`config.mk`:
```
export PLATFORM = ihp-sg13g2
export DESIGN_NAME = sar_search
export DESIGN_NICKNAME = d
export VERILOG_FILES = /design/src/rtl/sar_search.sv
export SDC_FILE = /design/constraint.sdc
export NUM_CORES = 1
export LEC_CHECK = 0
export BUFFER_PORTS_ARGS = -buffer_cell sg13g2_buf_2
export CORE_MARGIN = 20
export CORE_UTILIZATION = 40
export DETAILED_ROUTE_END_ITERATION = 7
export PLACE_DENSITY_LB_ADDON = 0.12
export SLEW_MARGIN = 15
export SYNTH_ARGS = -nofsm -noshare
export SYNTH_HDL_FRONTEND = slang
export SYNTH_SLANG_ARGS = --single-unit
```
`constraint.sdc`:
```
create_clock -name CLK -period 1.4 [get_ports CLK]
set_clock_uncertainty 0.15 [all_clocks]
set_input_delay 0.28 -clock CLK [delete_from_list [all_inputs] [get_ports CLK]]
set_output_delay 0.28 -clock CLK [all_outputs]
set_load 0.05 [all_outputs]
```
`src/rtl/sar_search.sv`:
```
// Successive-approximation search: drives TRIAL into an external unsigned <= comparator
// and decides one bit per DECIDE cycle, MSB first, converging on the comparator's X.
module sar_search #(
  parameter int WIDTH   = 8,
  parameter int CMP_LAT = 0
) (
  input  logic             CLK,
  input  logic             RESET,
  input  logic             START,
  input  logic             ABORT,
  input  logic             LE,
  output logic [WIDTH-1:0] TRIAL,
  output logic [WIDTH-1:0] RESULT,
  output logic             BUSY,
  output logic             VALID
);

  localparam int IDX_W = (WIDTH > 1) ? $clog2(WIDTH) : 1;
  localparam logic [IDX_W-1:0] IDX_TOP = IDX_W'(WIDTH - 1);
  localparam logic [3:0] LAT = 4'(CMP_LAT);

  typedef enum logic [1:0] {IDLE, SETTLE, DECIDE} state_t;

  state_t           state, state_n;
  logic [WIDTH-1:0] trial, trial_n;
  logic [WIDTH-1:0] result, result_n;
  logic [WIDTH-1:0] decided;
  logic [IDX_W-1:0] idx, idx_n, idx_dec;
  logic [3:0]       cnt, cnt_n;
  logic             busy, busy_n;
  logic             valid, valid_n;

  always_ff @(posedge CLK or posedge RESET) begin
    if (RESET) begin
      state  <= IDLE;
      trial  <= '0;
      result <= '0;
      idx    <= IDX_TOP;
      cnt    <= '0;
      busy   <= 1'b0;
      valid  <= 1'b0;
    end else begin
      state  <= state_n;
      trial  <= trial_n;
      result <= result_n;
      idx    <= idx_n;
      cnt    <= cnt_n;
      busy   <= busy_n;
      valid  <= valid_n;
    end
  end

  // decided is the current trial with this bit's verdict applied; only used in DECIDE
  always_comb begin
    state_n  = state;
    trial_n  = trial;
    result_n = result;
    idx_n    = idx;
    cnt_n    = cnt;
    busy_n   = busy;
    valid_n  = 1'b0;
    idx_dec  = idx - IDX_W'(1);
    decided  = trial;
    if (!LE) decided[idx] = 1'b0;

    if (state != IDLE && ABORT) begin
      state_n = IDLE;
      busy_n  = 1'b0;
      trial_n = result;
      cnt_n   = '0;
    end else begin
      case (state)
        IDLE: begin
          if (START && !ABORT) begin
            trial_n            = '0;
            trial_n[WIDTH-1]   = 1'b1;
            idx_n              = IDX_TOP;
            busy_n             = 1'b1;
            if (CMP_LAT > 0) begin
              state_n = SETTLE;
              cnt_n   = LAT;
            end else begin
              state_n = DECIDE;
            end
          end
        end
        SETTLE: begin
          if (cnt == 4'd1) begin
            state_n = DECIDE;
            cnt_n   = '0;
          end else begin
            cnt_n = cnt - 4'd1;
          end
        end
        DECIDE: begin
          if (idx == '0) begin
            result_n = decided;
            trial_n  = decided;
            valid_n  = 1'b1;
            busy_n   = 1'b0;
            state_n  = IDLE;
          end else begin
            trial_n          = decided;
            trial_n[idx_dec] = 1'b1;
            idx_n            = idx_dec;
            if (CMP_LAT > 0) begin
              state_n = SETTLE;
              cnt_n   = LAT;
            end
          end
        end
        default: state_n = IDLE;
      endcase
    end
  end

  assign TRIAL  = trial;
  assign RESULT = result;
  assign BUSY   = busy;
  assign VALID  = valid;

endmodule
```
==> metrics.txt, run 1 <==
nature of the critical path endpoint register; setup-violating endpoint count in the final report 0; cell types occupying the most area after synthesis sg13g2_dfrbpq_1, sg13g2_a21oi_1, sg13g2_mux2_1; synthesized area divided by synthesized cell count 17.3 µm²; core box area 4800 µm²; Slew HR 0.911; post-synthesis register bit count 21; number of cell instances on the worst register-to-register path 4; Synthesized Nets 122; combinational family with the most area after synthesis simple AND/OR/NAND/NOR gates; total of cells resized after clock tree synthesis 0; Die ar. 12300 µm²; number of library cell types mapped by synthesis 24; maximum number of pins on one net before global-route repair 9; max-cap viol count 0; detailed router's first-iteration violation count 111; pins over their fanout limit 0; Sinks on Clock Net 21; critical path startpoint category register; part of the Yosys area used for sequential elements 0.509; CTS clk-pin slew, worst paths 0.05 ns; layout cell share with drive strength beyond 1 0.213; Synth Instances 117; filler instances 289; cell family contributing the most delay on the critical path simple AND/OR/NAND/NOR gates; post-route antenna net violation count 0; Worst Tran Pin Value 0.223 ns; Hold Path Class in -> reg; number of hold-slack violations in the final timing report 0; top cell type by total area after synthesis sg13g2_dfrbpq_1; Setup Total Neg Slack 0 ns; DR pass1 iterations 4; vertical die dimension between 100 and 150 µm; simple-gate share of the synthesized area 0.176; final critical-path required period 1.26 ns; worst r2r dst RESULT[1]; total global-route track usage 0.0434; top-area cell type share of the netlist area 0.509; fraction of synthesized area in multiplexers 0.0628; CTS root buffer sg13g2_buf_4; number of CTS-inserted buffers 5; flop-to-flop setup slack between 0.1 and 0.15 ns; category of the most critical setup path reg -> reg; maximum number of buffers from clock root to sink 2; CTS H-Tree Depth 2; complex-gate fraction of the synthesized area 0.171; count of nets after finishing roughly 150; vias per inst ~6.2; count of input and output buffers 22; IR drop worst, VDD 0.00267 V; hold buffers post-CTS 0; summed area of non-filler cells in the final layout 2290 µm²; CP peak stage delay 0.26 ns; antenna violations before repair 0; TritonCTS clock tree done; reg-to-reg startpoint idx[0]; DRC violations left 0; achievable frequency 0.796 GHz; vias in the first global route 951; first-pass GRT wire length 5810 µm; logic depth of the worst path, buffers included 4; post-DP HPWL between 2000 and 3000 µm; Buffers & Inverters on Critical Path 1; most common cell after layout, fill and taps aside sg13g2_buf_2; hold path cells 2; final clock period utilization by the worst path 0.897; leakage power of the design 168 nW; cell row count 18; initial core utilization 0.421; Pwr per Cell Area 585 nW/µm²; number of setup buffers added after CTS 0; Req. time, crit path ~1.3 ns; gp weighted congestion 0.493; tapcells inserted 0; Pins Over Slew Limit 0; most frequent cells in the layout sg13g2_buf_2, sg13g2_dfrbpq_1, sg13g2_a21oi_1, sg13g2_inv_1, sg13g2_o21ai_1; number of diodes added for antenna fixing 0; per-cell routed wire length 24.8 µm; relative area change from synthesis to final layout 13.0%; number of ports placed on the die boundary 23; post-synthesis cell area between 2000 and 2500 µm²; placed cell area between 2000 and 2500 µm²; die boundary width 111 µm; setup repair after global routing missed its margin false; total vias in the final route 929; chain of cells forming the critical path nor2b_2 -> and3_1 -> buf_2 -> mux2_1; hold-critical path endpoint BUSY; Critical Path Fanout Max 7; Slowest-stage cell, CP sg13g2_dfrbpq_1; result of the run completed; Yosys Warn Count 1; final global-route overflow total 0; Worst Hold Launch ABORT; fraction of synthesized cell area in xor and xnor cells 0; arrival time reported for the critical path endpoint 1.18 ns; clock insertion delay at the later pin of the skew report approximately 0.19 ns; drt total wl approximately 3700 µm
stage by stage:
| step | utilization | worst slack, ns | power [mW] | cells | hold slack [ns] |
|---|---|---|---|---|---|
| 3_3_place_gp | 0.458 | 0.142 | 1.08 | 142 | 0.168 |
| 6_report | 0.476 | 0.144 | 1.34 | 150 | 0.122 |
| 5_1_grt | 0.476 | 0.0851 | 1.39 | 150 | 0.118 |
| 3_5_place_dp | 0.458 | 0.113 | 1.07 | 142 | 0.159 |
| 2_1_floorplan | - | 0.190 | 1.03 | 117 | 0.186 |
| 4_1_cts | 0.476 | 0.156 | 1.35 | 150 | 0.117 |
power breakdown:
| part | internal [mW] | switching, mW |
|---|---|---|
| combinational | 0.0621 | 0.125 |
| sequential | 0.851 | 0.0250 |
| clock | 0.138 | 0.136 |
final cells by class:
cell class	instances	area, µm²	area share
Multi-Input combinational cell	79	829	0.363
Timing Repair Buffer	33	290	0.127
Sequential cell	21	1030	0.450
Inverter	9	49.0	0.0214
Clock buffer	5	72.6	0.0317
Clock inverter	3	16.3	0.00714
layer usage:
metal,global-route usage,part of all wire,routed length [µm],vias up
Metal1,-,-,-,493
Metal2,0.105,0.51,1890,432
Metal3,0.0724,0.49,1830,4
Metal4,0,0.0013,5,0
Metal5,0,0,0,-
worst max-delay path by stage:
| stage | startpoint | endpoint |
|---|---|---|
| floorplan | BUSY | RESULT[2] |
| global placement | ABORT | RESULT[7] |
| detailed placement | ABORT | RESULT[1] |
| CTS | idx[0] | RESULT[1] |
| global route | idx[0] | RESULT[1] |
| finish | idx[0] | RESULT[1] |
registers in the layout (all words and copies together) (netlist names):
signal and cells:
VALID 1, idx 3, RESULT 8, BUSY 1, TRIAL 8
synthesized netlist by cell type:
cell and number:
sg13g2_dfrbpq_1 21, sg13g2_a21oi_1 15, sg13g2_o21ai_1 10, sg13g2_inv_1 9, sg13g2_nor2b_1 8, sg13g2_mux2_1 7, sg13g2_a221oi_1 6, sg13g2_and2_1 6
sg13g2_nor2_1 6, sg13g2_buf_1 4, sg13g2_nand2b_1 4, sg13g2_a22oi_1 3, sg13g2_nor3_1 3, sg13g2_buf_2 2, sg13g2_nand2_1 2, sg13g2_nand4_1 2
sg13g2_or3_1 2, sg13g2_and3_1 1, sg13g2_buf_16 1, sg13g2_buf_8 1, sg13g2_nand3b_1 1, sg13g2_nor2b_2 1, sg13g2_nor4_1 1, sg13g2_or2_2 1
worst register-to-register path: stages, from the launching register on:
cell	delay (ns)
sg13g2_dfrbpq_1	0.26
sg13g2_nor2b_2	0.18
sg13g2_and3_1	0.24
sg13g2_buf_2	0.15
sg13g2_mux2_1	0.16
cell families (layout without fill, tap and decap cells):
| family | after synthesis | count (layout) |
|---|---|---|
| AND/OR/NAND/NOR | 38 | 38 |
| buffers and inverters | 17 | 50 |
| AO/OA/AOI/OAI | 34 | 34 |
| multiplexers | 7 | 7 |
| flip-flops | 21 | 21 |
(Power assumes the default switching activity.)
==> inputs of run 2 (changes only) <==
Settings changed: RECOVER_POWER from default to 50.
==> run 2 against run 1 <==
Design area down 0.79%. Combinational power down 2%. Register-to-register slack about the same. Worst hold slack better by 0.00068 ns. Sequential power about the same. Critical path type unchanged. Critical endpoint unchanged. Largest cell class unchanged.
==> metrics.txt, run 2 (synthesis results as in run 1) <==
result of the run completed; Slew HR 0.904 (-0.00679); Die ar. 12300 µm² (unchanged); Critical Path Fanout Max 7 (unchanged); number of hold-slack violations in the final timing report 0 (unchanged); setup-violating endpoint count in the final report 0 (unchanged); Final Core Density 0.472 (-0.00378); DRC violations left 0 (unchanged); cell family contributing the most delay on the critical path simple AND/OR/NAND/NOR gates; non-filler instance count after layout 150 (unchanged); Setup Total Neg Slack 0 ns (unchanged); setup repair after global routing missed its margin false; vertical die dimension 111 µm (unchanged); final global-route overflow total 0 (unchanged); post-route antenna net violation count 0 (unchanged); final critical-path required period 1.26 ns (+0.00121 ns); total of cells resized after clock tree synthesis 0 (unchanged); clock insertion delay at the later pin of the skew report 0.19 ns (about the same); total global-route track usage 0.0434 (unchanged); count of input and output buffers 22 (unchanged); Slowest-stage cell, CP sg13g2_dfrbpq_1; gp weighted congestion 0.493 (unchanged); number of CTS-inserted buffers 5 (unchanged); leakage power of the design 168 nW (about the same); arrival time reported for the critical path endpoint 1.18 ns (about the same); DR pass1 iterations 4 (unchanged); final clock period utilization by the worst path 0.898 (about the same); relative area change from synthesis to final layout 12.1%; filler instances 292 (+1.0%); post-DP HPWL 2820 µm (unchanged); maximum number of pins on one net before global-route repair 9 (unchanged); achievable frequency 0.795 GHz (about the same); cell row count 18 (unchanged); most frequent cells in the layout sg13g2_dfrbpq_1, sg13g2_buf_2, sg13g2_a21oi_1, sg13g2_buf_1, sg13g2_inv_1; number of ports placed on the die boundary 23 (unchanged); CTS root buffer sg13g2_buf_4; vias in the first global route 951 (unchanged); layout cell share with drive strength beyond 1 0.167 (-0.0467); number of diodes added for antenna fixing 0 (unchanged); critical path startpoint category register; TritonCTS clock tree done; Worst Tran Pin Value 0.240 ns (+0.0170 ns); count of nets after finishing 154 (unchanged); hold buffers post-CTS 0 (unchanged); maximum number of buffers from clock root to sink 2 (unchanged); Req. time, crit path 1.32 ns (about the same); nature of the critical path endpoint register; most common cell after layout, fill and taps aside sg13g2_dfrbpq_1; number of setup buffers added after CTS 0 (unchanged); per-cell routed wire length 24.6 µm (-0.91%); hold slack final 0.123 ns (+0.000676 ns); Buffers & Inverters on Critical Path 1 (unchanged); IR drop worst, VDD 0.00257 V (-3.7%); DP Cell Count 142 (unchanged); tapcells inserted 0 (unchanged); initial core utilization 0.421 (unchanged); Hold Path Class in -> reg; power consumption 1.33 mW (-0.29%); max-cap viol count 0 (unchanged); detailed router's first-iteration violation count 117 (+5.4%); vias per inst 6.17 (-0.32%); Sinks on Clock Net 21 (unchanged); core box area 4800 µm² (unchanged); CP peak stage delay 0.26 ns (about the same); first-pass GRT wire length 5810 µm (unchanged); Pins Over Slew Limit 0 (unchanged); CTS clk-pin slew, worst paths 0.05 ns (about the same); die boundary width 111 µm (unchanged); chain of cells forming the critical path nor2b_2 -> and3_1 -> buf_2 -> mux2_1; drt total wl 3690 µm (-0.91%); pins over their fanout limit 0 (unchanged); total vias in the final route 926 (-0.32%); Pwr per Cell Area 588 nW/µm² (+0.51%); category of the most critical setup path reg -> reg; antenna violations before repair 0 (unchanged); CTS H-Tree Depth 2 (unchanged)
run 2: metrics by stage:
step                area, µm²  setup slack [ns]
global placement         2200             0.142
detailed placement       2200             0.113
floorplan                2020             0.190
global route             2270            0.0851
CTS                      2290             0.156
finish                   2270             0.143
run 2: worst paths after layout:
path,start,endpoint,slack [ns],depth (start not counted)
worst max-delay path,idx[0],RESULT[1],0.14,4
worst min-delay path,ABORT,BUSY,0.12,2
worst max register to register,idx[0],RESULT[1],0.14,4
worst min register to register,RESULT[2],TRIAL[2],0.17,2
max in group asynchronous,RESET,BUSY,0.52,3
min in group asynchronous,RESET,RESULT[5],0.27,2
run 2: layout make-up:
type	count	area, µm²	share of cell area
flip-flops and latches	21	1030	0.454
multi-input cells	79	829	0.366
clock buffers	5	72.6	0.0320
inverters	9	49.0	0.0216
repair buffers	33	272	0.120
clock inverters	3	16.3	0.00720
run 2: where the power goes:
group / internal, mW / switching (mW)
registers: 0.851 / 0.0245
clock network: 0.138 / 0.136
logic: 0.0596 / 0.125
total: 1.05 / 0.285
run 2: metal layers:
| metal | up-vias | wire length, µm | GRT usage |
|---|---|---|---|
| Metal5 | - | 0 | 0 |
| Metal1 | 494 | - | - |
| Metal4 | 0 | 3 | 0 |
| Metal2 | 430 | 1860 | 0.105 |
| Metal3 | 2 | 1820 | 0.0724 |
==> inputs of run 3 (changes only) <==
Settings changed: ABC_AREA from default to 1, PLACE_DENSITY_LB_ADDON 0.12 to default.
==> run 3 against run 2 <==
Design area down 3.8%. Non-clock buffer count decreased by 3. Flip-flop and latch count unchanged. Worst setup slack better by 0.17 ns. Total power is 8.0% higher. Global-route usage rose by 0.19 points. Clock power is 23% lower. Clock-buffer cell count is the same. Wire length down 2.8%. Critical path type unchanged.
==> metrics.txt, run 3 <==
hold buffers post-CTS 0 (unchanged); TritonCTS clock tree done; final global-route overflow total 0 (unchanged); antenna violations before repair 0 (unchanged); power consumption 1.44 mW (+8.0%); post-DP HPWL 2800 µm (-0.86%); Yosys Warn Count 1 (unchanged); Synth Instances 130 (+11%); setup repair after global routing missed its margin false; top layer used by detailed routing Metal4; Pins Over Slew Limit 0 (unchanged); total global-route track usage 0.0453 (+0.00188); Metal2 Wirelength 1810 µm (-2.6%); most frequent cell after synthesis sg13g2_nand2_1; Routed Metal4 length 76 µm (+2400%); die boundary width 109 µm (-1.7%); Critical Path Fanout Max 6 (-1); per-cell routed wire length 21.6 µm (-12%); nature of the critical path endpoint register; vias in the first global route 980 (+3.0%); post-synthesis cell area 1920 µm² (-5.2%); Synthesized Nets 135 (+11%); DR pass1 iterations 4 (unchanged); CP Launch Point idx[2]; leakage power of the design 143 nW (-15%); Hold Path Class reg -> reg; vertical die dimension 109 µm (-1.7%); Metal3 Routed Length 1690 µm (-7.0%); relative area change from synthesis to final layout 13.8%; Setup Total Neg Slack 0 ns (unchanged); core box area 4410 µm² (-8.1%); CP peak stage delay 0.22 ns (-0.04 ns); top cell type by total area after synthesis sg13g2_dfrbpq_1; most frequent cells in the layout sg13g2_nand2_1, sg13g2_dfrbpq_1, sg13g2_buf_2, sg13g2_buf_1; max-cap viol count 0 (unchanged); Worst Tran Pin Value 0.227 ns (-0.0135 ns); ranking of synthesized cells by instance count sg13g2_nand2_1, sg13g2_dfrbpq_1, sg13g2_nand3_1, sg13g2_nor2_1; number of library cell types mapped by synthesis 17 (-29%); tapcells inserted 0 (unchanged); number of setup buffers added after CTS 0 (unchanged); achievable frequency 0.922 GHz (+16%); Die ar. 11900 µm² (-3.3%); CTS clk-pin slew, worst paths 0.07 ns (+0.02 ns); total of cells resized after clock tree synthesis 0 (unchanged); arrival time reported for the critical path endpoint 1.00 ns (-0.18 ns); part of the Yosys area used for sequential elements 0.536 (+0.0279); vias per inst 5.74 (-7.0%); critical path startpoint category register; CTS H-Tree Depth 2 (unchanged); detailed router's first-iteration violation count 46 (-61%); initial core utilization 0.435 (+0.0134); cell types occupying the most area after synthesis sg13g2_dfrbpq_1, sg13g2_nand2_1, sg13g2_nand3_1; Slew HR 0.910 (+0.00537); chain of cells forming the critical path inv_1 -> nor2_1 -> o21ai_1 -> nand3_1 -> o21ai_1; drt total wl 3580 µm (-2.8%); maximum number of pins on one net before global-route repair 9 (unchanged); total vias in the final route 953 (+2.9%); post-route antenna net violation count 0 (unchanged); layout cell share with drive strength beyond 1 0.139 (-0.0281); Worst Hold Launch RESULT[7]; final clock period utilization by the worst path 0.775 (-0.123); post-synthesis register bit count 21 (unchanged); number of hold-slack violations in the final timing report 0 (unchanged); IR drop worst, VDD 0.0101 V (+290%); gp weighted congestion 0.510 (+3.4%); Sinks on Clock Net 21 (unchanged); synthesized area divided by synthesized cell count 14.8 µm² (-15%); most used flip-flop cell after synthesis sg13g2_dfrbpq_1; number of diodes added for antenna fixing 0 (unchanged); Req. time, crit path 1.31 ns (about the same); number of ports placed on the die boundary 23 (unchanged); most common cell after layout, fill and taps aside sg13g2_nand2_1; count of input and output buffers 22 (unchanged); first-pass GRT wire length 6010 µm (+3.5%); clock insertion delay at the later pin of the skew report 0.20 ns (about the same); category of the most critical setup path reg -> reg; library cell appearing most often on the critical path sg13g2_o21ai_1; result of the run completed; pins over their fanout limit 0 (unchanged); final critical-path required period 1.08 ns (-0.173 ns); setup-violating endpoint count in the final report 0 (unchanged); DRC violations left 0 (unchanged); Slowest-stage cell, CP sg13g2_dfrbpq_1; CTS root buffer sg13g2_buf_2; number of CTS-inserted buffers 5 (unchanged); cell row count 17 (-1); Pwr per Cell Area 660 nW/µm² (+12%); reg-to-reg startpoint idx[2]; maximum number of buffers from clock root to sink 2 (unchanged); count of nets after finishing 170 (+10%); top-area cell type share of the netlist area 0.536 (+0.0279)
[run 3: power by group]
part,internal (mW),switching (mW),total (mW)
Combinational,0.0829,0.213,0.296
Sequential,0.896,0.0384,0.934
Clock,0.0779,0.132,0.210
[run 3: worst max-delay path: cells and delay by family (launching register included)]
family	cells	cell delay [ns]
buf+inv	1	0.11
compound gates	2	0.27
flops	1	0.22
simple gates	2	0.19
[run 3: worst paths after layout]
kind / slack (ns) / depth (start not counted) / endpoint
min in group asynchronous: 0.26 / 2 / idx[2]
worst min-delay path: 0.17 / 2 / RESULT[7]
worst min register to register: 0.17 / 2 / RESULT[7]
max in group asynchronous: 0.54 / 3 / BUSY
worst max register to register: 0.32 / 5 / idx[0]
worst max-delay path: 0.32 / 5 / idx[0]
[run 3: logic make-up after synthesis]
kind of cell	count (synthesis)	share of synthesized area
AOI/OAI and AO/OA	15	0.0728
buffers and inverters	13	0.0568
DFF	21	0.536
and+or+nand+nor	81	0.334
[run 3: per-stage QoR]
step           std cells  hold slack, ns  setup WS, ns  instance area (µm²)   util
2_1_floorplan        130           0.174         0.112                 1920      -
3_3_place_gp         158           0.141         0.242                 2140  0.485
3_5_place_dp         158           0.153         0.241                 2140  0.485
4_1_cts              166           0.176         0.311                 2200  0.499
5_1_grt              166           0.193         0.157                 2180  0.495
6_report             166           0.168         0.316                 2180  0.495
[run 3: routing by layer]
metal	vias up	global-route usage
Metal1	501	-
Metal2	435	0.112
Metal4	0	0
Metal5	-	0
Metal3	17	0.0741
[run 3: final cells by class]
type                            count  area (µm²)
Fill cell                         289        2230
Inverter                           11        70.8
Timing Repair Buffer               30         241
Clock buffer                        5        45.4
Multi-Input combinational cell     96         780
Clock inverter                      3        16.3
Sequential cell                    21        1030
